**config.mk**
```make
export PLATFORM = ihp-sg13g2
export DESIGN_NAME = stream_accum
export DESIGN_NICKNAME = d
export VERILOG_FILES = /design/src/rtl/stream_accum.sv
export SDC_FILE = /design/constraint.sdc
export NUM_CORES = 1
export LEC_CHECK = 0
export ABC_AREA = 1
export BUFFER_PORTS_ARGS = -buffer_cell sg13g2_buf_4
export CAP_MARGIN = 15
export CORE_ASPECT_RATIO = 0.8
export CORE_MARGIN = 22
export CORE_UTILIZATION = 56
export CTS_CLUSTER_DIAMETER = 80
export DETAILED_ROUTE_END_ITERATION = 10
export PLACE_DENSITY = 0.8
export SLEW_MARGIN = 20
export SYNTH_ARGS = -nofsm -noshare
export SYNTH_HDL_FRONTEND = slang
export SYNTH_SLANG_ARGS = --single-unit
```
**constraint.sdc**
```tcl
create_clock -name clk -period 2 [get_ports clk]
set_clock_uncertainty 0.15 [all_clocks]
set_input_delay 0.3 -clock clk [delete_from_list [all_inputs] [get_ports clk]]
set_output_delay 0.3 -clock clk [all_outputs]
set_load 0.005 [all_outputs]
```
**src/rtl/stream_accum.sv**
```systemverilog
// stream_accum: groups an unsigned sample stream into sums of COUNT samples.
// A group closes when its COUNT-th sample is accepted or when flush is seen
// with at least one sample pending (the flush-cycle sample is included).
// Results appear one cycle after the closing edge with a single-cycle strobe.
// Optional macro STREAM_ACCUM_SAT_EN: saturate the sum at 2^SUM_WIDTH-1
// instead of wrapping. The overflow flag is reported either way.
module stream_accum #(
  parameter int WIDTH     = 8,
  parameter int COUNT     = 4,
  parameter int SUM_WIDTH = 10
) (
  input  logic                 clk,
  input  logic                 rst_n,
  input  logic                 din_valid,
  input  logic [WIDTH-1:0]     din,
  input  logic                 flush,
  output logic                 dout_valid,
  output logic [SUM_WIDTH-1:0] dout,
  output logic [7:0]           dout_cnt,
  output logic                 dout_ovf
);

  localparam logic [7:0] COUNT_C = 8'(COUNT);

  typedef enum logic [0:0] {
    S_IDLE = 1'b0,
    S_ACC  = 1'b1
  } state_t;

  state_t               r_state;
  state_t               w_state_nxt;
  logic [SUM_WIDTH-1:0] r_acc;
  logic [SUM_WIDTH-1:0] w_acc_nxt;
  logic [SUM_WIDTH-1:0] w_sum;
  logic [SUM_WIDTH:0]   w_add;
  logic [7:0]           r_cnt;
  logic [7:0]           w_cnt_nxt;
  logic [7:0]           w_cnt_inc;
  logic                 r_ovf;
  logic                 w_ovf_nxt;
  logic                 w_carry;
  logic                 w_close;

  // Add the zero-extended sample to the running sum and derive the carry.
  always_comb begin
    w_add     = {1'b0, r_acc} + {{(SUM_WIDTH + 1 - WIDTH){1'b0}}, din};
    w_carry   = din_valid & w_add[SUM_WIDTH];
    w_cnt_inc = r_cnt + 8'd1;
`ifdef STREAM_ACCUM_SAT_EN
    // Once saturated the sum is all ones, so any further non-zero sample
    // carries again and the value stays pinned for the rest of the group.
    if (w_add[SUM_WIDTH]) begin
      w_sum = {SUM_WIDTH{1'b1}};
    end else begin
      w_sum = w_add[SUM_WIDTH-1:0];
    end
`else
    w_sum = w_add[SUM_WIDTH-1:0];
`endif
  end

  // FSM state register.
  always_ff @(posedge clk or negedge rst_n) begin
    if (!rst_n) begin
      r_state <= S_IDLE;
    end else begin
      r_state <= w_state_nxt;
    end
  end

  // Next-state, next-accumulator and group-close decision.
  always_comb begin
    w_state_nxt = r_state;
    w_acc_nxt   = r_acc;
    w_cnt_nxt   = r_cnt;
    w_ovf_nxt   = r_ovf;
    w_close     = 1'b0;
    case (r_state)
      S_IDLE: begin
        if (din_valid) begin
          w_acc_nxt = w_sum;
          w_cnt_nxt = 8'd1;
          w_ovf_nxt = w_carry;
          if ((COUNT_C == 8'd1) || flush) begin
            w_close = 1'b1;
          end else begin
            w_state_nxt = S_ACC;
          end
        end else begin
          // A flush with nothing pending produces no group.
          w_state_nxt = S_IDLE;
        end
      end
      S_ACC: begin
        if (din_valid) begin
          w_acc_nxt = w_sum;
          w_cnt_nxt = w_cnt_inc;
          w_ovf_nxt = r_ovf | w_carry;
          if ((w_cnt_inc == COUNT_C) || flush) begin
            w_close = 1'b1;
          end else begin
            w_state_nxt = S_ACC;
          end
        end else if (flush) begin
          w_close = 1'b1;
        end else begin
          w_state_nxt = S_ACC;
        end
      end
      default: begin
        w_state_nxt = S_IDLE;
        w_acc_nxt   = {SUM_WIDTH{1'b0}};
        w_cnt_nxt   = 8'd0;
        w_ovf_nxt   = 1'b0;
      end
    endcase
    if (w_close) begin
      w_state_nxt = S_IDLE;
    end else begin
      w_state_nxt = w_state_nxt;
    end
  end

  // Accumulator registers and registered result outputs.
  always_ff @(posedge clk or negedge rst_n) begin
    if (!rst_n) begin
      r_acc      <= {SUM_WIDTH{1'b0}};
      r_cnt      <= 8'd0;
      r_ovf      <= 1'b0;
      dout_valid <= 1'b0;
      dout       <= {SUM_WIDTH{1'b0}};
      dout_cnt   <= 8'd0;
      dout_ovf   <= 1'b0;
    end else begin
      dout_valid <= w_close;
      if (w_close) begin
        dout     <= w_acc_nxt;
        dout_cnt <= w_cnt_nxt;
        dout_ovf <= w_ovf_nxt;
        r_acc    <= {SUM_WIDTH{1'b0}};
        r_cnt    <= 8'd0;
        r_ovf    <= 1'b0;
      end else begin
        r_acc    <= w_acc_nxt;
        r_cnt    <= w_cnt_nxt;
        r_ovf    <= w_ovf_nxt;
      end
    end
  end

endmodule

```
=== Yosys cells after proc, flatten, opt, wreduce, memory -nomap -nowiden ===
Cells that the tools add are included.

* Add/sub/neg operators: 2
* Equal/unequal tests: 1
* Mux-type cells: 19
* Bitwise gates (word level): 3
* Reduce and logical (&&, ||, !) cells: 1

{| class="wikitable"
|+ Operators by type and width
! operator !! number
|-
| $mux W8 || 3
|-
| $mux W10 || 2
|-
| $pmux W8 S2 || 1
|-
| $add A10 B8 Y11 || 1
|-
| $mux W1 || 10
|-
| $add A8 B1 Y8 const B || 1
|-
| $eq A8 B3 Y1 const B || 1
|-
| $pmux W1 S2 || 3
|-
| $and A1 B1 Y1 || 1
|-
| $logic_or A1 B1 Y1 || 1
|-
| $not A1 Y1 || 1
|-
| $or A1 B1 Y1 || 1
|}

* Bits in registers: 40
* Bits of input ports: 12
* Output and inout port bits: 20
* Word-level logic and storage cells: 34

=== Logic depth before layout (Yosys ltp) ===
Gate-level depths: netlist of run 1.

* Depth in word-level cells: 7
* Depth in mapped cells: 15
* Gate-level depth less buffers: 14

=== Worst setup path after synthesis of run 1 ===
OpenSTA, ideal clock, no wires.

* Kind: input to register
* From: input din_valid
* To: register dout[2]
* Setup time: 129 ps
* Data arrival time: 1189 ps
* Required time: 1721 ps
* Setup slack: 533 ps
* Stages on the path: 8
* Path buffers: 2
* Path through: buf_2 nand2_2 nor3_1 nand3_1 o21ai_1 nand2_2 buf_4 o21ai_1

* Longest elaborated chain between the ends: 2
* Elaborated cells on any way between the ends: 4
* Classes of those cells: mux (4)

{| class="wikitable"
|+ Ends and longest elaborated chain
! what !! line !! source
|-
| start: declaration || 14 || <nowiki>input logic din_valid,</nowiki>
|-
| $mux W1 (on tied branches) || 95, 80 ||
|-
| $pmux W1 S2 || 78 || <nowiki>case (r_state)</nowiki>
|-
| end signal: assignment || 131 || <nowiki>dout <= {SUM_WIDTH{1'b0}};</nowiki>
|-
| end signal: assignment || 137 || <nowiki>dout <= w_acc_nxt;</nowiki>
|-
| end: declaration || 18 || <nowiki>output logic [SUM_WIDTH-1:0] dout,</nowiki>
|}

Several ways; a longest one is shown, not always the timed one.
A chain may end at the register's enable or synchronous reset.

=== Worst setup path after layout of run 1 ===
* From: register r_cnt[0]
* To: register dout[9]

* Longest elaborated chain between the ends: 6

{| class="wikitable"
|+ Ends and longest elaborated chain
! what !! line !! source
|-
| start: declaration || 36 || <nowiki>logic [7:0] r_cnt;</nowiki>
|-
| start signal: assignment || 145 || <nowiki>r_cnt <= w_cnt_nxt;</nowiki>
|-
| $add A8 B1 Y8 || 48 || <nowiki>w_cnt_inc = r_cnt + 8'd1;</nowiki>
|-
| $eq A8 B3 Y1 || 99 || <nowiki>if ((w_cnt_inc == COUNT_C) || flush) begin</nowiki>
|-
| $logic_or A1 B1 Y1 || 99 ||
|-
| $mux W1 || 99 ||
|-
| $mux W1 || 95 || <nowiki>if (din_valid) begin</nowiki>
|-
| $pmux W1 S2 || 78 ||
|}

No other way between the ends.

==> impl_metrics.xml, run 1 <==
<?xml version="1.0" encoding="UTF-8"?>
<metrics>
  <group name="flow_run">
    <metric name="cap_viol_max_count" unit="">0</metric>
  </group>
  <group name="grt">
    <metric name="first_pass_grt_wire_length" unit="um">10790</metric>
    <metric name="total_routing_usage_gr" unit="%">6.214</metric>
    <metric name="grt_antenna_before_repair" unit="">0</metric>
    <metric name="gr-total-overflow" unit="">0</metric>
    <metric name="first_global_vias" unit="">1818</metric>
    <metric name="largest_net_degree_at_the_start_of_global_routing" unit="">9</metric>
  </group>
  <group name="place">
    <metric name="place_hpwl" unit="um">5056</metric>
    <metric name="gp_routability_congestion" unit="">0.4936</metric>
    <metric name="place_inst" unit="">275</metric>
    <metric name="io_buffers" unit="">31</metric>
  </group>
  <group name="die">
    <metric name="rows" unit="">18</metric>
    <metric name="nWellTaps" unit="">0</metric>
    <metric name="die-height" unit="um">116.3</metric>
    <metric name="coreArea" unit="sq um">6140</metric>
    <metric name="floorplan.initialDensity" unit="%">59.63</metric>
    <metric name="floorplan.io_pins" unit="">32</metric>
    <metric name="design.die.area" unit="sq um">15630</metric>
    <metric name="overall_die_width" unit="um">134.4</metric>
  </group>
  <group name="logic_synthesis">
    <metric name="ys_types" unit="">26</metric>
    <metric name="syn_inst" unit="">237</metric>
    <metric name="synth.net_count" unit="">249</metric>
    <metric name="syn_area" unit="sq um">3661</metric>
    <metric name="ys.flop_type" unit="">sg13g2_dfrbpq_1</metric>
    <metric name="syn_avg_cell_area" unit="sq um">15.45</metric>
    <metric name="synth_seq_area_share" unit="%">53.52</metric>
    <metric name="synth.ff_latch_count" unit="">40</metric>
    <metric name="synth.area.top_cells" unit="">sg13g2_dfrbpq_1 (54%), sg13g2_nand2_1 (11%), sg13g2_o21ai_1 (5.2%), sg13g2_nor2_1 (4.0%), sg13g2_a21oi_1 (3.5%)</metric>
    <metric name="synthDominantAreaCellType" unit="">sg13g2_dfrbpq_1</metric>
    <metric name="synth.top_cell.area_share" unit="%">53.52</metric>
    <metric name="synth.yosys.warnings" unit="">1</metric>
  </group>
  <group name="clock_network">
    <metric name="post-cts-setup-buffers" unit="">0</metric>
    <metric name="clk-insertion-delay-late" unit="ns">0.23</metric>
    <metric name="max-clock-path-buffers" unit="">2</metric>
    <metric name="clk_transition_reported_paths" unit="ns">0.04</metric>
    <metric name="post_cts_gate_resize_count" unit="">0</metric>
    <metric name="cts_buffers" unit="">9</metric>
    <metric name="cts_tree" unit="">built</metric>
    <metric name="cts_root_buffer" unit="">sg13g2_buf_4</metric>
    <metric name="cts.hold.buffers_added" unit="">0</metric>
    <metric name="cts.sinks" unit="">40</metric>
    <metric name="cts-htree-levels" unit="">3</metric>
  </group>
  <group name="sta">
    <metric name="max_freq" unit="GHz">0.5632</metric>
    <metric name="maxSlewViolCount" unit="">0</metric>
    <metric name="rsz0062_at_grt" unit="">no</metric>
    <metric name="finalSetupTns" unit="ns">0</metric>
    <metric name="finalHoldViolCount" unit="">0</metric>
    <metric name="report.final.setup_viol" unit="">0</metric>
    <metric name="min_period_over_period" unit="%">88.78</metric>
    <metric name="fin_crit" unit="ns">1.776</metric>
    <metric name="drv_fanout" unit="">0</metric>
    <metric name="fin_hold_ws" unit="ns">0.1166</metric>
    <metric name="slew_headroom" unit="%">90.86</metric>
    <metric name="worst-slew-pin-transition" unit="ns">0.2291</metric>
  </group>
  <group name="cells_and_area">
    <metric name="antenna_cells_inserted" unit="">0</metric>
    <metric name="layout.cells.most_common_list" unit="">sg13g2_nand2_1 (57), sg13g2_buf_4 (40), sg13g2_dfrbpq_1 (40)</metric>
    <metric name="fin_util" unit="%">68.85</metric>
    <metric name="final_cell_count_no_fill" unit="">284</metric>
    <metric name="post_route_cells_drive_above_1_share" unit="%">18.66</metric>
    <metric name="finish.net_count" unit="">298</metric>
    <metric name="fillers" unit="">320</metric>
    <metric name="synthesis_to_finish_area_growth" unit="%">15.46</metric>
    <metric name="most_common_cell_after_layout_fill_and_taps_aside" unit="">sg13g2_nand2_1</metric>
  </group>
  <group name="status">
    <metric name="run_status" unit="">complete, no violations</metric>
  </group>
  <group name="critical_path">
    <metric name="worstPathMaxFanout" unit="">8</metric>
    <metric name="timing.critical_path.required" unit="ns">1.96</metric>
    <metric name="critPathLaunch" unit="">r_cnt[0]</metric>
    <metric name="crit-reg2reg-launch" unit="">r_cnt[0]</metric>
    <metric name="timing_worst_setup_path_type" unit="">reg -&gt; reg</metric>
    <metric name="setup.reg_to_reg.worst_slack" unit="ns">0.22</metric>
    <metric name="timing.critical_path.arrival" unit="ns">1.74</metric>
    <metric name="critical_path_source_type" unit="">flip-flop</metric>
    <metric name="ff2ff_path_depth" unit="">15</metric>
    <metric name="worstSetupEndpointType" unit="">flip-flop</metric>
  </group>
  <group name="power_and_ir_drop">
    <metric name="p_total" unit="uW">1886</metric>
    <metric name="pwr_density_cell" unit="nW/um^2">446.1</metric>
    <metric name="power.ir.vdd_worst" unit="mV">5.288</metric>
    <metric name="cellLeakagePower" unit="uW">0.1412</metric>
  </group>
  <group name="route">
    <metric name="postRouteWirelength" unit="um">6431</metric>
    <metric name="vias_per_cell" unit="">5.982</metric>
    <metric name="drt_iter0_drc" unit="">93</metric>
    <metric name="drt_pre_antenna_iters" unit="">4</metric>
    <metric name="dr.max_layer_used" unit="">Metal5</metric>
    <metric name="post-route-drc-count" unit="">0</metric>
    <metric name="metal3RoutedLength" unit="um">3006</metric>
    <metric name="vias" unit="">1699</metric>
    <metric name="drt.antenna.violating_nets" unit="">0</metric>
    <metric name="post_drt_wl_per_cell" unit="um">22.64</metric>
    <metric name="drt-metal2-wl" unit="um">3287</metric>
    <metric name="length_of_routed_metal4_wiring" unit="um">105</metric>
  </group>
  <group name="min_path">
    <metric name="min-delay-path-class" unit="">in -&gt; async</metric>
  </group>
</metrics>
-- Yosys cell counts (3+ instances only) --
library cell / n
sg13g2_buf_8: 3
sg13g2_nor3_1: 3
sg13g2_nor2_1: 20
sg13g2_nor2b_1: 4
sg13g2_dfrbpq_1: 40
sg13g2_a21oi_1: 14
sg13g2_inv_1: 21
sg13g2_nand3_1: 12
sg13g2_and3_1: 3
sg13g2_nor2_2: 3
sg13g2_o21ai_1: 21
sg13g2_nand2_1: 57
sg13g2_xor2_1: 5
sg13g2_nand2_2: 6
sg13g2_a22oi_1: 3
sg13g2_nand2b_1: 7
-- cell type report --
class                   count  area [sq um]  area share [%]
flip-flops and latches     40          1960           46.35
multi-input cells         165          1439           34.03
repair buffers             46         558.8           13.22
inverters                  24         139.7           3.305
clock buffers               9         130.6           3.090
-- final timing paths --
kind	endpoint
hold reg to reg	dout_cnt[1]
setup reg to reg	dout[9]
hold / removal	r_cnt[7]
min in group clk	dout_cnt[1]
setup / recovery	dout[9]
max in group asynchronous	r_acc[6]
-- where the power goes --
part           total [uW]  switching, uW  internal [uW]
Sequential           1250           40.6           1210
Clock                 340            175            165
Combinational         298            156            142
-- per-stage QoR --
step	setup WS (ns)	cell area, sq um
final	0.2244	4228
after global routing	0.03993	4228
after CTS	0.2183	4228
after detailed placement	0.2307	4097
after global placement	0.3310	4097
after floorplan	0.5326	3661
-- state kept, by name, summed over array words and instances, names as in the netlist --
name and flops:
r_acc 10, r_state 1, dout_valid 1, dout_ovf 1, r_ovf 1, r_cnt 8
dout_cnt 8, dout 10
-- worst max-delay path, cell delays in order (launching register included) --
cell and delay (ns):
sg13g2_dfrbpq_1 0.22, sg13g2_nand2_2 0.09, sg13g2_nor2b_2 0.06, sg13g2_inv_2 0.04, sg13g2_nor2_2 0.07, sg13g2_nand2_2 0.07, sg13g2_nor2_2 0.06, sg13g2_inv_2 0.05
sg13g2_nor2_2 0.06, sg13g2_xor2_1 0.09, sg13g2_o21ai_1 0.16, sg13g2_nand2_2 0.15, sg13g2_inv_4 0.07, sg13g2_buf_1 0.16, sg13g2_nand3_1 0.12, sg13g2_nand2_1 0.05
-- metal layers --
metal   vias up  global-route usage (%)
Metal5        -                       0
Metal4        3                       0
Metal3       34                   10.41
Metal2      778                   14.92
Metal1      884                       -
-- cells by family after synthesis --
kind of cell           Yosys count  synth area share [%]
AND/OR/NAND/NOR                120                 26.86
multiplexers                     1                0.4956
flip-flops                      40                 53.52
AO/OA/AOI/OAI                   38                 9.561
buffers and inverters           32                 7.186
XOR/XNOR                         6                 2.379
(Power assumes the default switching activity.)
==> run 2, diff against run 1 <==
--- a/config.mk
+++ b/config.mk
@@ -14,6 +14,7 @@
 export CTS_CLUSTER_DIAMETER = 80
 export DETAILED_ROUTE_END_ITERATION = 10
 export PLACE_DENSITY = 0.8
+export SETUP_SLACK_MARGIN = 0.5
 export SLEW_MARGIN = 20
 export SYNTH_ARGS = -nofsm -noshare
 export SYNTH_HDL_FRONTEND = slang
==> impl_metrics.xml, run 2 (same netlist as run 1, synthesis figures left out) <==
<?xml version="1.0" encoding="UTF-8"?>
<metrics>
  <group name="status">
    <metric name="run_status" unit="">complete, no violations</metric>
  </group>
  <group name="critical_path">
    <metric name="crit_path_end" unit="">dout[7]</metric>
    <metric name="worstPathMaxFanout" unit="">6</metric>
    <metric name="timing.critical_path.arrival" unit="ns">1.75</metric>
    <metric name="critical_path_source_type" unit="">flip-flop</metric>
    <metric name="worstReg2RegEnd" unit="">dout[7]</metric>
    <metric name="crit-reg2reg-launch" unit="">r_cnt[2]</metric>
    <metric name="setup.reg_to_reg.worst_slack" unit="ns">0.21</metric>
    <metric name="timing.critical_path.required" unit="ns">1.96</metric>
    <metric name="timing_worst_setup_path_type" unit="">reg -&gt; reg</metric>
    <metric name="worstSetupEndpointType" unit="">flip-flop</metric>
    <metric name="critPathLaunch" unit="">r_cnt[2]</metric>
    <metric name="ff2ff_path_depth" unit="">15</metric>
  </group>
  <group name="die">
    <metric name="floorplan.initialDensity" unit="%">59.63</metric>
    <metric name="rows" unit="">18</metric>
    <metric name="floorplan.io_pins" unit="">32</metric>
    <metric name="design.die.area" unit="sq um">15630</metric>
    <metric name="coreArea" unit="sq um">6140</metric>
    <metric name="overall_die_width" unit="um">134.4</metric>
    <metric name="die-height" unit="um">116.3</metric>
    <metric name="nWellTaps" unit="">0</metric>
  </group>
  <group name="route">
    <metric name="drt_pre_antenna_iters" unit="">4</metric>
    <metric name="vias_per_cell" unit="">6.193</metric>
    <metric name="drt_iter0_drc" unit="">112</metric>
    <metric name="post_drt_wl_per_cell" unit="um">27.40</metric>
    <metric name="drt.antenna.violating_nets" unit="">0</metric>
    <metric name="vias" unit="">2087</metric>
    <metric name="post-route-drc-count" unit="">0</metric>
    <metric name="postRouteWirelength" unit="um">9234</metric>
  </group>
  <group name="power_and_ir_drop">
    <metric name="power.ir.vdd_worst" unit="mV">4.344</metric>
    <metric name="cellLeakagePower" unit="uW">0.1156</metric>
    <metric name="pwr_density_cell" unit="nW/um^2">393.5</metric>
    <metric name="p_total" unit="uW">2021</metric>
  </group>
  <group name="place">
    <metric name="place_hpwl" unit="um">5056</metric>
    <metric name="io_buffers" unit="">31</metric>
    <metric name="gp_routability_congestion" unit="">0.4936</metric>
  </group>
  <group name="clock_network">
    <metric name="cts_buffers" unit="">9</metric>
    <metric name="max-clock-path-buffers" unit="">2</metric>
    <metric name="clk-insertion-delay-late" unit="ns">0.24</metric>
    <metric name="clk_transition_reported_paths" unit="ns">0.05</metric>
    <metric name="cts.hold.buffers_added" unit="">0</metric>
    <metric name="cts-htree-levels" unit="">3</metric>
    <metric name="cts_root_buffer" unit="">sg13g2_buf_4</metric>
    <metric name="cts_tree" unit="">built</metric>
    <metric name="cts.sinks" unit="">40</metric>
  </group>
  <group name="grt">
    <metric name="first_global_vias" unit="">2001</metric>
    <metric name="first_pass_grt_wire_length" unit="um">12200</metric>
    <metric name="gr-total-overflow" unit="">0</metric>
    <metric name="grt_antenna_before_repair" unit="">0</metric>
    <metric name="total_routing_usage_gr" unit="%">6.998</metric>
    <metric name="largest_net_degree_at_the_start_of_global_routing" unit="">9</metric>
  </group>
  <group name="sta">
    <metric name="finalHoldViolCount" unit="">0</metric>
    <metric name="maxSlewViolCount" unit="">0</metric>
    <metric name="rsz0062_at_grt" unit="">yes</metric>
    <metric name="min_period_over_period" unit="%">89.29</metric>
    <metric name="slew_headroom" unit="%">89.04</metric>
    <metric name="drv_fanout" unit="">0</metric>
    <metric name="report.final.setup_viol" unit="">0</metric>
    <metric name="max_freq" unit="GHz">0.5600</metric>
    <metric name="fin_hold_ws" unit="ns">0.1121</metric>
    <metric name="worst-slew-pin-transition" unit="ns">0.2749</metric>
    <metric name="finalSetupTns" unit="ns">0</metric>
    <metric name="fin_crit" unit="ns">1.786</metric>
  </group>
  <group name="min_path">
    <metric name="min-delay-path-class" unit="">in -&gt; async</metric>
  </group>
  <group name="cells_and_area">
    <metric name="finish.net_count" unit="">351</metric>
    <metric name="layout.cells.most_common_list" unit="">sg13g2_nand2_1 (50), sg13g2_buf_1 (47), sg13g2_buf_4 (40)</metric>
    <metric name="reg.largest.list" unit="">dout x10, r_acc x10</metric>
    <metric name="synthesis_to_finish_area_growth" unit="%">40.29</metric>
    <metric name="most_common_cell_after_layout_fill_and_taps_aside" unit="">sg13g2_nand2_1</metric>
    <metric name="antenna_cells_inserted" unit="">0</metric>
    <metric name="fin_util" unit="%">83.66</metric>
    <metric name="post_route_cells_drive_above_1_share" unit="%">27.60</metric>
  </group>
  <group name="flow_run">
    <metric name="cap_viol_max_count" unit="">0</metric>
  </group>
</metrics>
==> run 2: cell types whose count changed in the layout (fill, tap and decap cells not counted), sizes merged <==
cell  before  now
buf       55  108
==> run 2: report_power, final <==
part           internal, uW  total, uW  switching (uW)
Sequential             1210       1250            43.4
Combinational           216        420             204
Clock                   165        349             184
Total                  1590       2020             432
==> run 2: layout make-up <==
| class | instances | area [sq um] |
|---|---|---|
| Fill cell | 203 | 1003 |
| Timing Repair Buffer | 99 | 1395 |
| Inverter | 24 | 148.8 |
| Multi-Input combinational cell | 165 | 1495 |
| Clock buffer | 9 | 130.6 |
| Sequential cell | 40 | 1967 |
==> run 2: per-stage QoR <==
step                setup WS, ns  std cells  cell area (sq um)
floorplan                 0.5326        237               3661
global placement          0.3310        275               4097
detailed placement        0.2307        275               4097
CTS                       0.4488        326               4612
global route              0.1369        337               5137
finish                    0.2142        337               5137
==> run 2: repair_timing <==
action                                  in CTS  in global routing
endpoints found under the setup margin      34                 40
setup buffers                               42                 11
gates cloned                                 0                  0
pin swaps                                    5                 19
gates resized for setup                     17                 49
==> run 2: metal layers <==
| layer | up-vias | wire length [um] | track usage, % |
|---|---|---|---|
| Metal5 | - | 0 | 0 |
| Metal4 | 0 | 843 | 0.1182 |
| Metal3 | 137 | 3740 | 11.35 |
| Metal2 | 963 | 4650 | 17.17 |
| Metal1 | 987 | - | - |
==> run 2: how the worst min path moves through the flow <==
stage,depth (start not counted),endpoint,slack (ns),from
global route,1,r_cnt[6],0.09,rst_n
CTS,1,r_cnt[7],0.10,rst_n
global placement,2,dout_cnt[1],0.13,dout_cnt[1]
detailed placement,2,dout_cnt[1],0.14,dout_cnt[1]
finish,1,dout_cnt[4],0.11,rst_n
floorplan,2,dout[1],0.12,dout[1]
==> run 2: worst max-delay path, cell delays in order (launching register included) <==
cell             delay [ns]
sg13g2_dfrbpq_2        0.21
sg13g2_nor2b_2         0.12
sg13g2_inv_2           0.05
sg13g2_nor2_2          0.08
sg13g2_nand2_2         0.07
sg13g2_nor2_2          0.07
sg13g2_inv_2           0.04
sg13g2_nor2_2          0.07
sg13g2_xor2_1          0.09
sg13g2_o21ai_1         0.18
sg13g2_nand2_2         0.14
sg13g2_buf_8           0.12
sg13g2_inv_8           0.04
sg13g2_buf_16          0.07
sg13g2_nand3_1         0.09
sg13g2_nand2_1         0.07
==> run 3, diff against run 2 <==
--- a/config.mk
+++ b/config.mk
@@ -14,7 +14,9 @@
 export CTS_CLUSTER_DIAMETER = 80
 export DETAILED_ROUTE_END_ITERATION = 10
 export PLACE_DENSITY = 0.8
+export RECOVER_POWER = 25
 export SETUP_SLACK_MARGIN = 0.5
+export SKIP_CTS_REPAIR_TIMING = 1
 export SLEW_MARGIN = 20
 export SYNTH_ARGS = -nofsm -noshare
 export SYNTH_HDL_FRONTEND = slang
==> constraint.sdc (replaced) <==
create_clock -name clk -period 1.85 [get_ports clk]
set_clock_uncertainty 0.15 [all_clocks]
set_input_delay 0.2775 -clock clk [delete_from_list [all_inputs] [get_ports clk]]
set_output_delay 0.2775 -clock clk [all_outputs]
set_load 0.005 [all_outputs]
==> impl_metrics.xml, run 3 (same netlist as run 1, synthesis figures left out) <==
<?xml version="1.0" encoding="UTF-8"?>
<metrics>
  <group name="power_and_ir_drop">
    <metric name="cellLeakagePower" unit="uW">0.1322</metric>
    <metric name="p_total" unit="uW">2137</metric>
    <metric name="pwr_density_cell" unit="nW/um^2">467.9</metric>
    <metric name="power.ir.vdd_worst" unit="mV">4.733</metric>
  </group>
  <group name="clock_network">
    <metric name="clk-insertion-delay-late" unit="ns">0.23</metric>
    <metric name="cts.sinks" unit="">40</metric>
    <metric name="cts-htree-levels" unit="">3</metric>
    <metric name="cts_tree" unit="">built</metric>
    <metric name="clk_transition_reported_paths" unit="ns">0.04</metric>
    <metric name="max-clock-path-buffers" unit="">2</metric>
    <metric name="cts_root_buffer" unit="">sg13g2_buf_4</metric>
    <metric name="cts_buffers" unit="">9</metric>
  </group>
  <group name="die">
    <metric name="floorplan.io_pins" unit="">32</metric>
    <metric name="die-height" unit="um">116.3</metric>
    <metric name="coreArea" unit="sq um">6140</metric>
    <metric name="overall_die_width" unit="um">134.4</metric>
    <metric name="nWellTaps" unit="">0</metric>
    <metric name="rows" unit="">18</metric>
    <metric name="design.die.area" unit="sq um">15630</metric>
    <metric name="floorplan.initialDensity" unit="%">59.63</metric>
  </group>
  <group name="cells_and_area">
    <metric name="most_common_cell_after_layout_fill_and_taps_aside" unit="">sg13g2_nand2_1</metric>
    <metric name="ff_latch_area" unit="sq um">1967</metric>
    <metric name="area_of_combinational_cells_with_multiple_inputs" unit="sq um">1455</metric>
    <metric name="finish.net_count" unit="">317</metric>
    <metric name="layout.cells.most_common_list" unit="">sg13g2_nand2_1 (54), sg13g2_buf_4 (41), sg13g2_dfrbpq_1 (36)</metric>
    <metric name="final_cell_count_no_fill" unit="">310</metric>
    <metric name="synthesis_to_finish_area_growth" unit="%">24.73</metric>
    <metric name="reg.largest.list" unit="">dout x10, r_acc x10</metric>
    <metric name="fillers" unit="">272</metric>
    <metric name="antenna_cells_inserted" unit="">0</metric>
    <metric name="post_route_cells_drive_above_1_share" unit="%">23.23</metric>
  </group>
  <group name="critical_path">
    <metric name="crit_chain" unit="">nand2_2 &gt; nor2b_2 &gt; inv_2 &gt; nor2_2 &gt; nand2_2 &gt; nor2_2 &gt; inv_2 &gt; nor2_2 &gt; xor2_1 &gt; o21ai_1 &gt; nand2_2 &gt; buf_8 &gt; inv_8 &gt; buf_1 &gt; buf_8 &gt; nor2_1</metric>
    <metric name="timing.critical_path.required" unit="ns">1.81</metric>
    <metric name="worstSetupEndpointType" unit="">flip-flop</metric>
    <metric name="slowest_delay" unit="ns">0.20</metric>
    <metric name="timing_worst_setup_path_type" unit="">reg -&gt; reg</metric>
    <metric name="ff2ff_path_depth" unit="">16</metric>
    <metric name="timing.critical_path.arrival" unit="ns">1.58</metric>
    <metric name="worstPathMaxFanout" unit="">7</metric>
    <metric name="crit_path_top_delay_cell" unit="">sg13g2_dfrbpq_2</metric>
    <metric name="critical_path_source_type" unit="">flip-flop</metric>
  </group>
  <group name="sta">
    <metric name="finalHoldViolCount" unit="">0</metric>
    <metric name="max_freq" unit="GHz">0.6167</metric>
    <metric name="min_period_over_period" unit="%">87.65</metric>
    <metric name="maxSlewViolCount" unit="">0</metric>
    <metric name="fin_crit" unit="ns">1.622</metric>
    <metric name="report.final.setup_viol" unit="">0</metric>
    <metric name="worst-slew-pin-transition" unit="ns">0.2469</metric>
    <metric name="slew_headroom" unit="%">90.15</metric>
    <metric name="setup_slack" unit="ns">0.2284</metric>
    <metric name="finalSetupTns" unit="ns">0</metric>
    <metric name="rsz0062_at_grt" unit="">yes</metric>
    <metric name="drv_fanout" unit="">0</metric>
  </group>
  <group name="place">
    <metric name="place_hpwl" unit="um">4917</metric>
    <metric name="io_buffers" unit="">31</metric>
    <metric name="gp_routability_congestion" unit="">0.4921</metric>
    <metric name="place_inst" unit="">277</metric>
    <metric name="post-place-ws" unit="ns">0.1580</metric>
  </group>
  <group name="route">
    <metric name="post-route-drc-count" unit="">0</metric>
    <metric name="drt.antenna.violating_nets" unit="">0</metric>
    <metric name="vias" unit="">1744</metric>
    <metric name="vias_per_cell" unit="">5.626</metric>
    <metric name="drt_iter0_drc" unit="">74</metric>
    <metric name="postRouteWirelength" unit="um">6697</metric>
    <metric name="drt_pre_antenna_iters" unit="">4</metric>
    <metric name="post_drt_wl_per_cell" unit="um">21.60</metric>
  </group>
  <group name="grt">
    <metric name="grt_antenna_before_repair" unit="">0</metric>
    <metric name="first_global_vias" unit="">1701</metric>
    <metric name="largest_net_degree_at_the_start_of_global_routing" unit="">9</metric>
    <metric name="first_pass_grt_wire_length" unit="um">9921</metric>
    <metric name="gr-total-overflow" unit="">0</metric>
    <metric name="total_routing_usage_gr" unit="%">5.754</metric>
  </group>
  <group name="min_path">
    <metric name="min-delay-path-class" unit="">in -&gt; reg</metric>
    <metric name="min_delay_path_depth" unit="">4</metric>
  </group>
  <group name="flow_run">
    <metric name="cap_viol_max_count" unit="">0</metric>
  </group>
  <group name="status">
    <metric name="run_status" unit="">complete, no violations</metric>
  </group>
</metrics>
-- run 3: through the flow --
step                      hold slack, ns  instance area [sq um]  utilization (%)
final                             0.1381                   4567            74.38
after global routing              0.1250                   4567            74.38
after global placement            0.1296                   4117            67.05
after CTS                         0.1035                   4298            70.01
after floorplan                   0.1244                   3676                -
after detailed placement          0.1364                   4117            67.05
-- run 3: final cells by class --
class                      count  area share (%)
sequential                    40           43.07
multi-input combinational    165           31.86
clock buffer                  16           3.973
timing repair buffer          65           17.88
inverter                      24           3.218
-- run 3: path summary, 6_finish.rpt --
kind	slack (ns)	start	endpoint
setup / recovery	0.23	r_cnt[1]	r_acc[2]
max in group asynchronous	1.03	rst_n	dout[3]
hold reg to reg	0.15	dout[0]	dout[0]
min in group asynchronous	0.20	rst_n	r_cnt[0]
setup reg to reg	0.23	r_cnt[1]	r_acc[2]
hold / removal	0.14	flush	r_state
-- run 3: worst max-delay path: cells and delay by family (launching register included) --
kind | cells | cell delay [ns]
XOR/XNOR | 1 | 0.09
flip-flops | 1 | 0.20
AND/OR/NAND/NOR | 8 | 0.51
buffers and inverters | 6 | 0.40
AO/OA/AOI/OAI | 1 | 0.16
-- run 3: layer usage --
layer,routed length (um),GRT usage [%]
Metal2,3472,13.36
Metal3,3012,9.995
Metal4,206,0
Metal5,5,0
-- run 3: power by group --
part	switching [uW]	internal [uW]
clock	199	221
sequential	43.9	1310
combinational	181	185
